`config.mk`:
```
export PLATFORM = ihp-sg13g2
export DESIGN_NAME = decode_stage
export DESIGN_NICKNAME = d
export VERILOG_FILES = /design/src/rtl/decode_stage.sv
export SDC_FILE = /design/constraint.sdc
export NUM_CORES = 1
export LEC_CHECK = 0
export ABC_AREA = 1
export BUFFER_PORTS_ARGS = -buffer_cell sg13g2_buf_1
export CAP_MARGIN = 5
export CORE_MARGIN = 18
export CORE_UTILIZATION = 57
export CTS_CLUSTER_SIZE = 6
export DETAILED_ROUTE_END_ITERATION = 12
export PLACE_DENSITY = 0.83
export SYNTH_ARGS = -nofsm -noshare
export SYNTH_HDL_FRONTEND = slang
export SYNTH_SLANG_ARGS = --single-unit
```
`constraint.sdc`:
```
create_clock -name clk -period 4.7 [get_ports clk]
set_clock_uncertainty 0.2 [all_clocks]
set_input_delay 1.41 -clock clk [delete_from_list [all_inputs] [get_ports clk]]
set_output_delay 1.41 -clock clk [all_outputs]
set_load 0.02 [all_outputs]
```
`src/rtl/decode_stage.sv`:
```
// Instruction decode stage: small input FIFO, field/class decode with branch-target
// precompute, registered valid/ready output, and a HALT state that only reset leaves.

package opcode_pkg;
    localparam logic [7:0] OP_NOP             = 8'h00;
    localparam logic [7:0] OP_ADD             = 8'h30;
    localparam logic [7:0] OP_SUB             = 8'h31;
    localparam logic [7:0] OP_AND             = 8'h32;
    localparam logic [7:0] OP_OR              = 8'h33;
    localparam logic [7:0] OP_XOR             = 8'h34;
    localparam logic [7:0] OP_SHL             = 8'h35;
    localparam logic [7:0] OP_SHR             = 8'h36;
    localparam logic [7:0] OP_ADDI            = 8'h37;
    localparam logic [7:0] OP_LOAD            = 8'h40;
    localparam logic [7:0] OP_LOAD_RESTORE_PC = 8'h41;
    localparam logic [7:0] OP_STORE           = 8'h50;
    localparam logic [7:0] OP_JMP_ALWAYS      = 8'h60;
    localparam logic [7:0] OP_JMP_ZERO        = 8'h61;
    localparam logic [7:0] OP_JMP_NZ          = 8'h62;
    localparam logic [7:0] OP_HALT            = 8'hFF;

    typedef enum logic [2:0] {
        CLS_ALU     = 3'd0,
        CLS_LOAD    = 3'd1,
        CLS_STORE   = 3'd2,
        CLS_BRANCH  = 3'd3,
        CLS_HALT    = 3'd4,
        CLS_NOP     = 3'd5,
        CLS_ILLEGAL = 3'd7
    } insn_class_e;
endpackage

package decode_stage_pkg;
    import opcode_pkg::*;

    typedef struct packed {
        logic [63:0] exec_mask;
        logic [31:0] pc;
        logic [31:0] insn;
    } fetch_pkt_t;

    typedef struct packed {
        logic [63:0] exec_mask;
        logic [31:0] pc;
        logic [7:0]  opcode;
        logic [3:0]  rd;
        logic [3:0]  rs1;
        logic [3:0]  rs2;
        logic [31:0] imm;
        insn_class_e cls;
        logic        flow_change;
        logic [31:0] branch_target;
    } dec_pkt_t;
endpackage

module decode_stage
    import opcode_pkg::*;
    import decode_stage_pkg::*;
#(
    parameter int          CORE_ID    = 0,
    parameter int unsigned FIFO_DEPTH = 2
) (
    input  logic        clk,
    input  logic        reset_n,
    input  logic        in_valid,
    output logic        in_ready,
    input  logic [63:0] in_exec_mask,
    input  logic [31:0] in_pc,
    input  logic [31:0] in_insn,
    output logic        out_valid,
    input  logic        out_ready,
    output logic [63:0] out_exec_mask,
    output logic [31:0] out_pc,
    output logic [7:0]  out_opcode,
    output logic [3:0]  out_rd,
    output logic [3:0]  out_rs1,
    output logic [3:0]  out_rs2,
    output logic [31:0] out_imm,
    output logic [2:0]  out_class,
    output logic        out_flow_change,
    output logic [31:0] out_branch_target,
    output logic        halted,
    output logic        illegal_seen,
    output logic [31:0] decoded_count
);
    localparam int unsigned PTR_W   = $clog2(FIFO_DEPTH);
    localparam logic [PTR_W:0] PTR_ONE = (PTR_W+1)'(1);

    if (FIFO_DEPTH < 2 || FIFO_DEPTH > 8 || (FIFO_DEPTH & (FIFO_DEPTH - 1)) != 0 || CORE_ID < 0)
    begin : g_param_check
        $error("decode_stage: FIFO_DEPTH must be a power of two in 2..8");
    end

    typedef enum logic [0:0] {
        ST_RUN    = 1'b0,
        ST_HALTED = 1'b1
    } state_e;

    function automatic insn_class_e classify(input logic [7:0] op);
        insn_class_e c;
        case (op)
            OP_ADD, OP_SUB, OP_AND, OP_OR,
            OP_XOR, OP_SHL, OP_SHR, OP_ADDI:   c = CLS_ALU;
            OP_LOAD, OP_LOAD_RESTORE_PC:       c = CLS_LOAD;
            OP_STORE:                          c = CLS_STORE;
            OP_JMP_ALWAYS, OP_JMP_ZERO,
            OP_JMP_NZ:                         c = CLS_BRANCH;
            OP_HALT:                           c = CLS_HALT;
            OP_NOP:                            c = CLS_NOP;
            default:                           c = CLS_ILLEGAL;
        endcase
        return c;
    endfunction

    function automatic dec_pkt_t decode(input fetch_pkt_t p);
        dec_pkt_t d;
        d.exec_mask     = p.exec_mask;
        d.pc            = p.pc;
        d.opcode        = p.insn[7:0];
        d.rd            = p.insn[11:8];
        d.rs1           = p.insn[15:12];
        d.rs2           = p.insn[19:16];
        d.imm           = {{20{p.insn[31]}}, p.insn[31:20]};
        d.cls           = classify(p.insn[7:0]);
        d.flow_change   = (p.insn[7:0] == OP_HALT) || (p.insn[7:0] == OP_LOAD_RESTORE_PC) ||
                          (p.insn[7:0] == OP_JMP_ALWAYS) || (p.insn[7:0] == OP_JMP_ZERO) ||
                          (p.insn[7:0] == OP_JMP_NZ);
        d.branch_target = p.pc + {d.imm[29:0], 2'b00};
        return d;
    endfunction

    fetch_pkt_t     mem_q [FIFO_DEPTH];
    state_e         state_q, state_d;
    logic [PTR_W:0] wr_ptr_q, wr_ptr_d;
    logic [PTR_W:0] rd_ptr_q, rd_ptr_d;
    logic           out_valid_q, out_valid_d;
    dec_pkt_t       out_pkt_q, out_pkt_d;
    logic           illegal_seen_q, illegal_seen_d;
    logic [31:0]    decoded_count_q, decoded_count_d;

    fetch_pkt_t     in_pkt;
    dec_pkt_t       head_dec;
    logic           fifo_empty, fifo_full, fifo_wr, out_hs, out_load;

    assign in_pkt     = {in_exec_mask, in_pc, in_insn};
    assign fifo_empty = (wr_ptr_q == rd_ptr_q);
    assign fifo_full  = (wr_ptr_q[PTR_W] != rd_ptr_q[PTR_W]) &&
                        (wr_ptr_q[PTR_W-1:0] == rd_ptr_q[PTR_W-1:0]);
    // Gated by reset_n so fetch sees no ready while reset is held.
    assign in_ready   = reset_n && (state_q == ST_RUN) && !fifo_full;
    assign fifo_wr    = in_valid && in_ready;
    assign out_hs     = out_valid_q && out_ready;
    assign out_load   = !fifo_empty && (!out_valid_q || out_ready) && (state_q == ST_RUN);
    assign head_dec   = decode(mem_q[rd_ptr_q[PTR_W-1:0]]);

    always_comb begin
        state_d         = state_q;
        wr_ptr_d        = wr_ptr_q;
        rd_ptr_d        = rd_ptr_q;
        out_valid_d     = out_valid_q;
        out_pkt_d       = out_pkt_q;
        illegal_seen_d  = illegal_seen_q;
        decoded_count_d = decoded_count_q;

        if (fifo_wr) begin
            wr_ptr_d = wr_ptr_q + PTR_ONE;
        end
        if (out_hs) begin
            decoded_count_d = decoded_count_q + 32'd1;
            out_valid_d     = 1'b0;
        end
        if (out_load) begin
            out_valid_d = 1'b1;
            out_pkt_d   = head_dec;
            rd_ptr_d    = rd_ptr_q + PTR_ONE;
            if (head_dec.cls == CLS_ILLEGAL) begin
                illegal_seen_d = 1'b1;
            end
            // HALT discards everything queued behind it, including a same-cycle write.
            if (head_dec.cls == CLS_HALT) begin
                state_d  = ST_HALTED;
                wr_ptr_d = '0;
                rd_ptr_d = '0;
            end
        end
    end

    always_ff @(posedge clk) begin
        if (!reset_n) begin
            state_q         <= ST_RUN;
            wr_ptr_q        <= '0;
            rd_ptr_q        <= '0;
            out_valid_q     <= 1'b0;
            out_pkt_q       <= '0;
            illegal_seen_q  <= 1'b0;
            decoded_count_q <= '0;
        end else begin
            state_q         <= state_d;
            wr_ptr_q        <= wr_ptr_d;
            rd_ptr_q        <= rd_ptr_d;
            out_valid_q     <= out_valid_d;
            out_pkt_q       <= out_pkt_d;
            illegal_seen_q  <= illegal_seen_d;
            decoded_count_q <= decoded_count_d;
        end
    end

    // Storage needs no reset: pointers alone define which entries are live.
    always_ff @(posedge clk) begin
        if (fifo_wr) begin
            mem_q[wr_ptr_q[PTR_W-1:0]] <= in_pkt;
        end
    end

    assign out_valid         = out_valid_q;
    assign out_exec_mask     = out_pkt_q.exec_mask;
    assign out_pc            = out_pkt_q.pc;
    assign out_opcode        = out_pkt_q.opcode;
    assign out_rd            = out_pkt_q.rd;
    assign out_rs1           = out_pkt_q.rs1;
    assign out_rs2           = out_pkt_q.rs2;
    assign out_imm           = out_pkt_q.imm;
    assign out_class         = out_pkt_q.cls;
    assign out_flow_change   = out_pkt_q.flow_change;
    assign out_branch_target = out_pkt_q.branch_target;
    assign halted            = (state_q == ST_HALTED);
    assign illegal_seen      = illegal_seen_q;
    assign decoded_count     = decoded_count_q;

endmodule

```
[Word level (Yosys, flattened, before mapping)]
Memory sizes are Yosys's and may differ from the RTL's. A register that Yosys moved wholly into a read port is not among the register bits.
Index checks and enable logic that the tools add are counted.
Operators by class
  $add $sub $neg: 4
  $mul: 0
  div/mod/pow operators: 0
  $lt $le $gt $ge: 0
  equal/unequal tests: 20
  shifts and indexed selects: 0
  mux-type cells: 11
  bitwise logic cells: 1
  reductions and logical operators: 22
Operator list (number)
  $eq 8x6->1 const B: 8
  $eq 8x7->1 const B: 6
  $add 32x1->32 const B: 1
  $add 32x32->32: 1
  $pmux 3 s6: 1
  $eq 8x8->1 const B: 1
  $logic_not 8->1: 1
  $mux 2: 4
  $reduce_or 8->1: 1
  $logic_and 1x1->1: 7
  $eq 3x3->1 const B: 2
  $mux 1: 6
  $logic_or 1x1->1: 5
  $add 2x1->2 const B: 2
  $reduce_and 2->1: 2
  $logic_not 1->1: 3
  $reduce_or 3->1: 1
  $eq 2x2->1: 1
  $reduce_bool 2->1: 1
  $reduce_or 2->1: 1
  $eq 1x1->1: 1
  $ne 1x1->1: 1
  $not 1->1: 1
Storage, ports and cells
  bits in registers: 203
  latch bits: 0
  memory bits (writable): 256
  bits in read-only memories: 0
  input bits: 132
  logic and storage cells: 75
  memories: 1
Memories
  mem_q: words 2, width 128, read ports 1, clocked after Yosys merged registers in 1, wr ports 1, RTL line 132  | fetch_pkt_t mem_q [FIFO_DEPTH];

[Logic depth before layout (Yosys ltp)]
Gate-level depths: netlist of the first run.
  depth after elaboration: 8
  mapped depth: 35

[Worst setup path before layout of the first run]
OpenSTA, ideal clock, no wires.
  kind: input to register
  from: input port out_ready
  to: register decoded_count_q[31] (netlist: decoded_count[31])
  arrival time: 3658 ps
  required time: 4374 ps
  path slack: 716 ps
  stages: 35
  cells stage by stage: nand2_2 nor2b_2 and2_2 nand2_2 nor2b_2 nand2_2 nor2b_2 nand2_2 nor2b_2 nand2_2 nor2b_2 nand2_2 nor2b_2 nand2_2 nor2b_2 nand2_2 nor2b_2 nand2_2 nor2b_2 nand2_2 nor2b_2 nand2_2 nor2b_2 nand2_2 nor2b_2 nand2_2 nor2b_2 nand2_2 nor2b_2 nand2_2 nor2b_2 nand2_2 inv_4 nor2_2 nor3_2
RTL lines
  start: declaration: RTL line 71  | input logic out_ready,
  end signal: assignment: RTL line 204  | decoded_count_q <= decoded_count_d;
  end: declaration: RTL line 139  | logic [31:0] decoded_count_q, decoded_count_d;

==> results of run 1 <==
[worst max-delay path, delay by kind of cell]
| kind | cells | cell delay [ps] |
|---|---|---|
| and+or+nand+nor | 34 | 2610 |
| buffers and inverters | 2 | 120 |
[cells in the mapped netlist (all sizes together)]
| library cell | number | area, um^2 |
|---|---|---|
| o21ai | 419 | 3800 |
| nand2b | 73 | 662 |
| nor2b | 100 | 965 |
| a21o | 2 | 25.4 |
| nand3 | 13 | 118 |
| buf | 179 | 1310 |
| nand2 | 344 | 2550 |
| nand4 | 4 | 43.5 |
| and2 | 6 | 56.2 |
| mux2 | 8 | 145 |
| inv | 220 | 1200 |
| nand3b | 2 | 25.4 |
| nor3 | 42 | 388 |
| nor2 | 154 | 1120 |
| xor2 | 16 | 232 |
| xnor2 | 33 | 479 |
| dfrbpq | 458 | 22400 |
| and3 | 1 | 12.7 |
| a21oi | 260 | 2360 |
| nor4 | 2 | 21.8 |
| tiehi | 1 | 7.26 |
[sequential cells by signal, indices dropped and copies added (netlist names), named ones only]
| signal | flops |
|---|---|
| out_exec_mask | 64 |
| illegal_seen | 1 |
| out_imm | 12 |
| mem_q | 256 |
| out_pc | 32 |
| rd_ptr_q | 2 |
| out_flow_change | 1 |
| out_branch_target | 30 |
| decoded_count | 32 |
| out_class | 3 |
| out_rs2 | 4 |
| halted | 1 |
| out_rd | 4 |
| out_opcode | 8 |
| out_valid | 1 |
| out_rs1 | 4 |
| wr_ptr_q | 2 |
[stage by stage]
stage	hold slack [ps]	instances	worst slack (ps)	power (mW)
floorplan	65.7	2794	716	9.95
global placement	73.1	3187	459	10.9
detailed placement	78.9	3187	253	11.1
CTS	86.0	3285	690	15.4
global route	95.2	3285	381	16.1
finish	83.1	3285	636	15.4
[worst paths after layout]
path / startpoint / end / slack (ps) / cells past startpoint
worst max-delay path: out_ready / decoded_count[31]$_SDFFE_PN0P_ / 640 / 36
worst min-delay path: mem_q[0][110]$_DFFE_PP_ / mem_q[0][110]$_DFFE_PP_ / 80 / 2
worst max register to register: register / out_branch_target[30]$_SDFFE_PN0P_ / 1280 / 30
worst min register to register: mem_q[0][110]$_DFFE_PP_ / mem_q[0][110]$_DFFE_PP_ / 80 / 2
[kinds of logic after synthesis]
family	Yosys count	synth area share
simple gates	741	0.157
compound gates	681	0.163
flops	458	0.591
buf+inv	399	0.0661
xor+xnor	49	0.0187
mux	8	0.00382
other cells	1	0.000191
[layer usage]
metal | track usage | up-vias | wire length [um]
Metal1 | - | 9332 | -
Metal2 | 0.294 | 7909 | 41700
Metal3 | 0.179 | 405 | 33300
Metal4 | 0.00303 | 6 | 2480
Metal5 | 0 | - | 64
[power by group through the flow]
stage / combinational [mW] / sequential, mW / clock, mW
after floorplan: 2.34 / 7.61 / 0
after global placement: 3.43 / 7.44 / 0
after detailed placement: 3.58 / 7.49 / 0
after CTS: 3.64 / 7.47 / 4.29
after global routing: 4.08 / 7.56 / 4.45
final: 3.66 / 7.47 / 4.27
[area by class of cell]
cell class              count  area, um^2
clock inverters             1        10.9
flip-flops and latches    458       22400
repair buffers            572        4160
fillers                  2913       17700
multi-input cells        1479       13000
tie cells                 458        3320
clock buffers              97        4380
inverters                 220        1200
==> summary.txt, run 1 <==
Floorplan
  – Placeable core area: 66300 um^2
  – Die Width: 294 um
  – Initial Utilization: 0.573
  – # Taps: 0
  – Die Area: 86500 um^2
  – Cell Rows: 68
  – Die H: 294 um
  – I/O pin count: 352

Placement
  – GPL Wtd Cong: 0.550
  – Dpl cell area: 44100 um^2
  – Hpwl dp: 60.6 mm
  – PortBufs: 351

STA
  – Max-slew violations: 0
  – Minimum clock period: 4060 ps
  – Worst slew pin tran: 315 ps
  – Setup TNS Final: 0 ps
  – Setup violators final: 0
  – Period utilization: 0.865
  – Max-fanout violation count: 1
  – Rel. slew slack: 0.875
  – Hold Vio Cnt, Final: 0
  – Fmax: 0.246 GHz
  – Unrepaired setup endpoints after global routing: no

Routing
  – Vias per std cell: 5.37
  – DRT Pass-1 Iters: 5
  – DR vias: 17700
  – Antenna-violating nets left: 0
  – DRC errors left: 0
  – Initial DRC Count: 950
  – Routed WL per cell: 23.6 um
  – Post-Route WL: 77.5 mm

Hold path
  – Worst Hold Class: register to register

Worst setup path
  – Startpoint Class: input port
  – Setup crit end kind: register
  – CP peak stage delay: 140 ps
  – CP Data Required Time: 4780 ps
  – CP max FO: 3
  – Slowest cell on the critical path: and2_2
  – Setup CP Type: input port to register
  – Critical path arrival: 4140 ps
  – CP most frequent cell: nand2_2

Global route
  – Initial antenna violation count: 0
  – Total gr overflow: 0
  – Vias in the first global route: 18100
  – Tot GR Track Use: 0.116
  – First-pass GRT wire length: 121 mm
  – Largest net degree at the start of global routing: 17

Clock network
  – Clock latency on the worst-skew pair: 400 ps
  – CTS Hold Bufs: 0
  – Post-CTS sizing: 0
  – Clk buf depth: 3
  – Postcts setup bufs: 0
  – CTS tree: built
  – Clk sinks: 458
  – CTS Buf Count: 94
  – Clk pin slew, worst setup/hold paths: 20 ps
  – Root Buffer: buf_8
  – H-tree levels: 4

Power
  – Max IR drop VDD: 7.10 mV
  – Sw Ratio: 0.265
  – Register share of total power: 0.485
  – Pwr dens: 317 nW/um^2
  – P_leak: 1440 nW
  – Share of total power in the clock network: 0.277
  – Pint: 11.3 mW
  – Combinational power share: 0.238
  – Sw power: 4.09 mW

Final layout
  – Ratio of cells with drive above 1 in the final layout: 0.0420
  – Commonest non-fill, non-tap cell in the layout: buf_1
  – Most frequent cells in the layout: buf_1, dfrbpq_1, tiehi
  – Area Growth Syn to Fin: 27.8%
  – Fin util: 0.732
  – NumNets Final: 3415
  – # diodes: 0
  – Post-route design area: 48500 um^2

Synth
  – Syn Inst Count: 2337
  – Synth Register Bits: 458
  – Post-Syn Area: 38000 um^2
  – Sequential cell area fraction in the yosys report: 0.591
  – Distinct cells, synth: 28
  – Syn avg cell area: 16.2 um^2
  – Yosys Warn Count: 1

Job
  – MaxCap Viol Count: 0

Outcome
  – Status: complete, but fails checks
  – Violated checks: max-fanout violations
Power figures use the tool's default switching activity.
==> inputs of run 2 (changes only) <==
--- a/config.mk
+++ b/config.mk
@@ -7,12 +7,13 @@
 export LEC_CHECK = 0
 export ABC_AREA = 1
 export BUFFER_PORTS_ARGS = -buffer_cell sg13g2_buf_1
-export CAP_MARGIN = 5
+export CAP_MARGIN = 0
 export CORE_MARGIN = 18
 export CORE_UTILIZATION = 57
 export CTS_CLUSTER_SIZE = 6
 export DETAILED_ROUTE_END_ITERATION = 12
 export PLACE_DENSITY = 0.83
+export RECOVER_POWER = 25
 export SYNTH_ARGS = -nofsm -noshare
 export SYNTH_HDL_FRONTEND = slang
 export SYNTH_SLANG_ARGS = --single-unit
==> summary.txt, run 2 (same netlist as run 1, synthesis figures left out) <==
Final layout
  – # diodes: 0 (unchanged)
  – Register Area: 22400 um^2 (unchanged)
  – Commonest non-fill, non-tap cell in the layout: buf_1
  – Footprint of the multi-input gates: 13000 um^2 (unchanged)
  – Max reg flops: 256 (unchanged)
  – NumNets Final: 3415 (unchanged)
  – Area Growth Syn to Fin: 27.8% (about the same)
  – Finished Layout Cells: 3285 (unchanged)
  – Fill cells: 2913 (unchanged)
  – Ratio of cells with drive above 1 in the final layout: 0.0417 (-0.000304)
  – Most frequent cells in the layout: buf_1, dfrbpq_1, tiehi

STA
  – Minimum clock period: 4060 ps (-0.155 ps)
  – Rel. slew slack: 0.874 (about the same)
  – Setup violators final: 0 (unchanged)
  – Max-fanout violation count: 1 (unchanged)
  – Setup TNS Final: 0 ps (unchanged)
  – Hold Vio Cnt, Final: 0 (unchanged)
  – Fmax: 0.246 GHz (about the same)
  – Final hold slack: 83.1 ps (+0.000100 ps)
  – Unrepaired setup endpoints after global routing: no
  – Max-slew violations: 0 (unchanged)
  – Period utilization: 0.865 (about the same)
  – Worst slew pin tran: 316 ps (+1.20 ps)
  – Final worst slack: 636 ps (+0.155 ps)

Worst setup path
  – Setup crit end kind: register
  – Startpoint Class: input port
  – Reg2reg setup slack: 1290 ps (about the same)
  – Setup CP Type: input port to register
  – CP Data Required Time: 4780 ps (about the same)
  – CP most frequent cell: nand2_2
  – Worst r2r dst: out_branch_target[30]$_SDFFE_PN0P_
  – CP peak stage delay: 140 ps (about the same)
  – Critical path arrival: 4140 ps (about the same)
  – Worst Reg-to-Reg Cells: 30 (unchanged)
  – Slowest cell on the critical path: and2_2
  – CP max FO: 3 (unchanged)

Hold path
  – Hold Path End: mem_q[0][110]$_DFFE_PP_
  – Worst Hold Class: register to register
  – Worst Hold Path Cells: 2 (unchanged)
  – HP Start: mem_q[0][110]$_DFFE_PP_

Routing
  – Vias per std cell: 5.37 (about the same)
  – DRT Pass-1 Iters: 5 (unchanged)
  – Initial DRC Count: 946 (-0.42%)
  – DRC errors left: 0 (unchanged)
  – Routed WL per cell: 23.6 um (about the same)
  – Post-Route WL: 77.5 mm (about the same)
  – Antenna-violating nets left: 0 (unchanged)
  – DR vias: 17700 (+0.023%)

Clock network
  – CTS Buf Count: 94 (unchanged)
  – Clk sinks: 458 (unchanged)
  – H-tree levels: 4 (unchanged)
  – Postcts setup bufs: 0 (unchanged)
  – Clock latency on the worst-skew pair: 400 ps (about the same)
  – Root Buffer: buf_8
  – CTS Hold Bufs: 0 (unchanged)
  – Clk buf depth: 3 (unchanged)
  – CTS tree: built
  – Post-CTS sizing: 0 (unchanged)
  – Clk pin slew, worst setup/hold paths: 20 ps (about the same)

Outcome
  – Status: complete, but fails checks
  – Violated checks: max-fanout violations

Floorplan
  – Die Area: 86500 um^2 (unchanged)
  – Die Width: 294 um (unchanged)
  – Die H: 294 um (unchanged)
  – # Taps: 0 (unchanged)
  – Placeable core area: 66300 um^2 (unchanged)
  – I/O pin count: 352 (unchanged)
  – Initial Utilization: 0.573 (unchanged)
  – Cell Rows: 68 (unchanged)

Placement
  – PortBufs: 351 (unchanged)
  – GPL Wtd Cong: 0.550 (unchanged)
  – Worst slack at placement: 253 ps (unchanged)
  – Placed cells: 3187 (unchanged)
  – Hpwl dp: 60.6 mm (unchanged)

Power
  – Pwr dens: 317 nW/um^2 (about the same)
  – P_leak: 1440 nW (about the same)
  – Max IR drop VDD: 7.10 mV (unchanged)

Global route
  – Largest net degree at the start of global routing: 17 (unchanged)
  – First-pass GRT wire length: 121 mm (unchanged)
  – Vias in the first global route: 18100 (unchanged)
  – Tot GR Track Use: 0.116 (unchanged)
  – Initial antenna violation count: 0 (unchanged)
  – Total gr overflow: 0 (unchanged)

Job
  – MaxCap Viol Count: 0 (unchanged)
run 2: changes by cell type in the layout (fill, tap and decap cells not counted):
cell / delta
buf_1: +1
buf_2: -1
run 2: critical path: cells and delay by family:
kind          cells  cell delay (ps)
buf+inv           2              120
simple gates     34             2610
run 2: where the power goes:
group	switching (mW)	internal (mW)
combinational	2.36	1.30
sequential	0.434	7.03
clock	1.29	2.98
total	4.08	11.3
run 2: cell type report:
cell class,count,area share
Sequential cell,458,0.462
Tie cell,458,0.0685
Clock buffer,97,0.0902
Timing Repair Buffer,572,0.0857
Multi-Input combinational cell,1479,0.268
Inverter,220,0.0248
Clock inverter,1,0.000224
run 2: worst max-delay path by stage:
stage	from	to	slack, ps	cells past startpoint
finish	out_ready	decoded_count[31]$_SDFFE_PN0P_	640	36
global route	out_ready	decoded_count[31]$_SDFFE_PN0P_	380	36
CTS	out_ready	decoded_count[31]$_SDFFE_PN0P_	690	36
detailed placement	out_ready	decoded_count[31]$_SDFFE_PN0P_	250	36
global placement	out_ready	decoded_count[31]$_SDFFE_PN0P_	460	36
floorplan	out_ready	decoded_count[31]$_SDFFE_PN0P_	720	35
run 2: per-stage QoR:
stage | util | total power [mW] | area [um^2]
floorplan | - | 9.95 | 41300
global placement | 0.666 | 10.9 | 44100
detailed placement | 0.666 | 11.1 | 44100
CTS | 0.732 | 15.4 | 48500
global route | 0.732 | 16.1 | 48500
finish | 0.732 | 15.4 | 48500
run 2: layer usage:
| layer | part of all wire | wire [um] | global-route usage |
|---|---|---|---|
| Metal5 | 0.00081 | 63 | 0 |
| Metal4 | 0.031 | 2410 | 0.00303 |
| Metal2 | 0.54 | 41800 | 0.294 |
| Metal3 | 0.43 | 33300 | 0.179 |
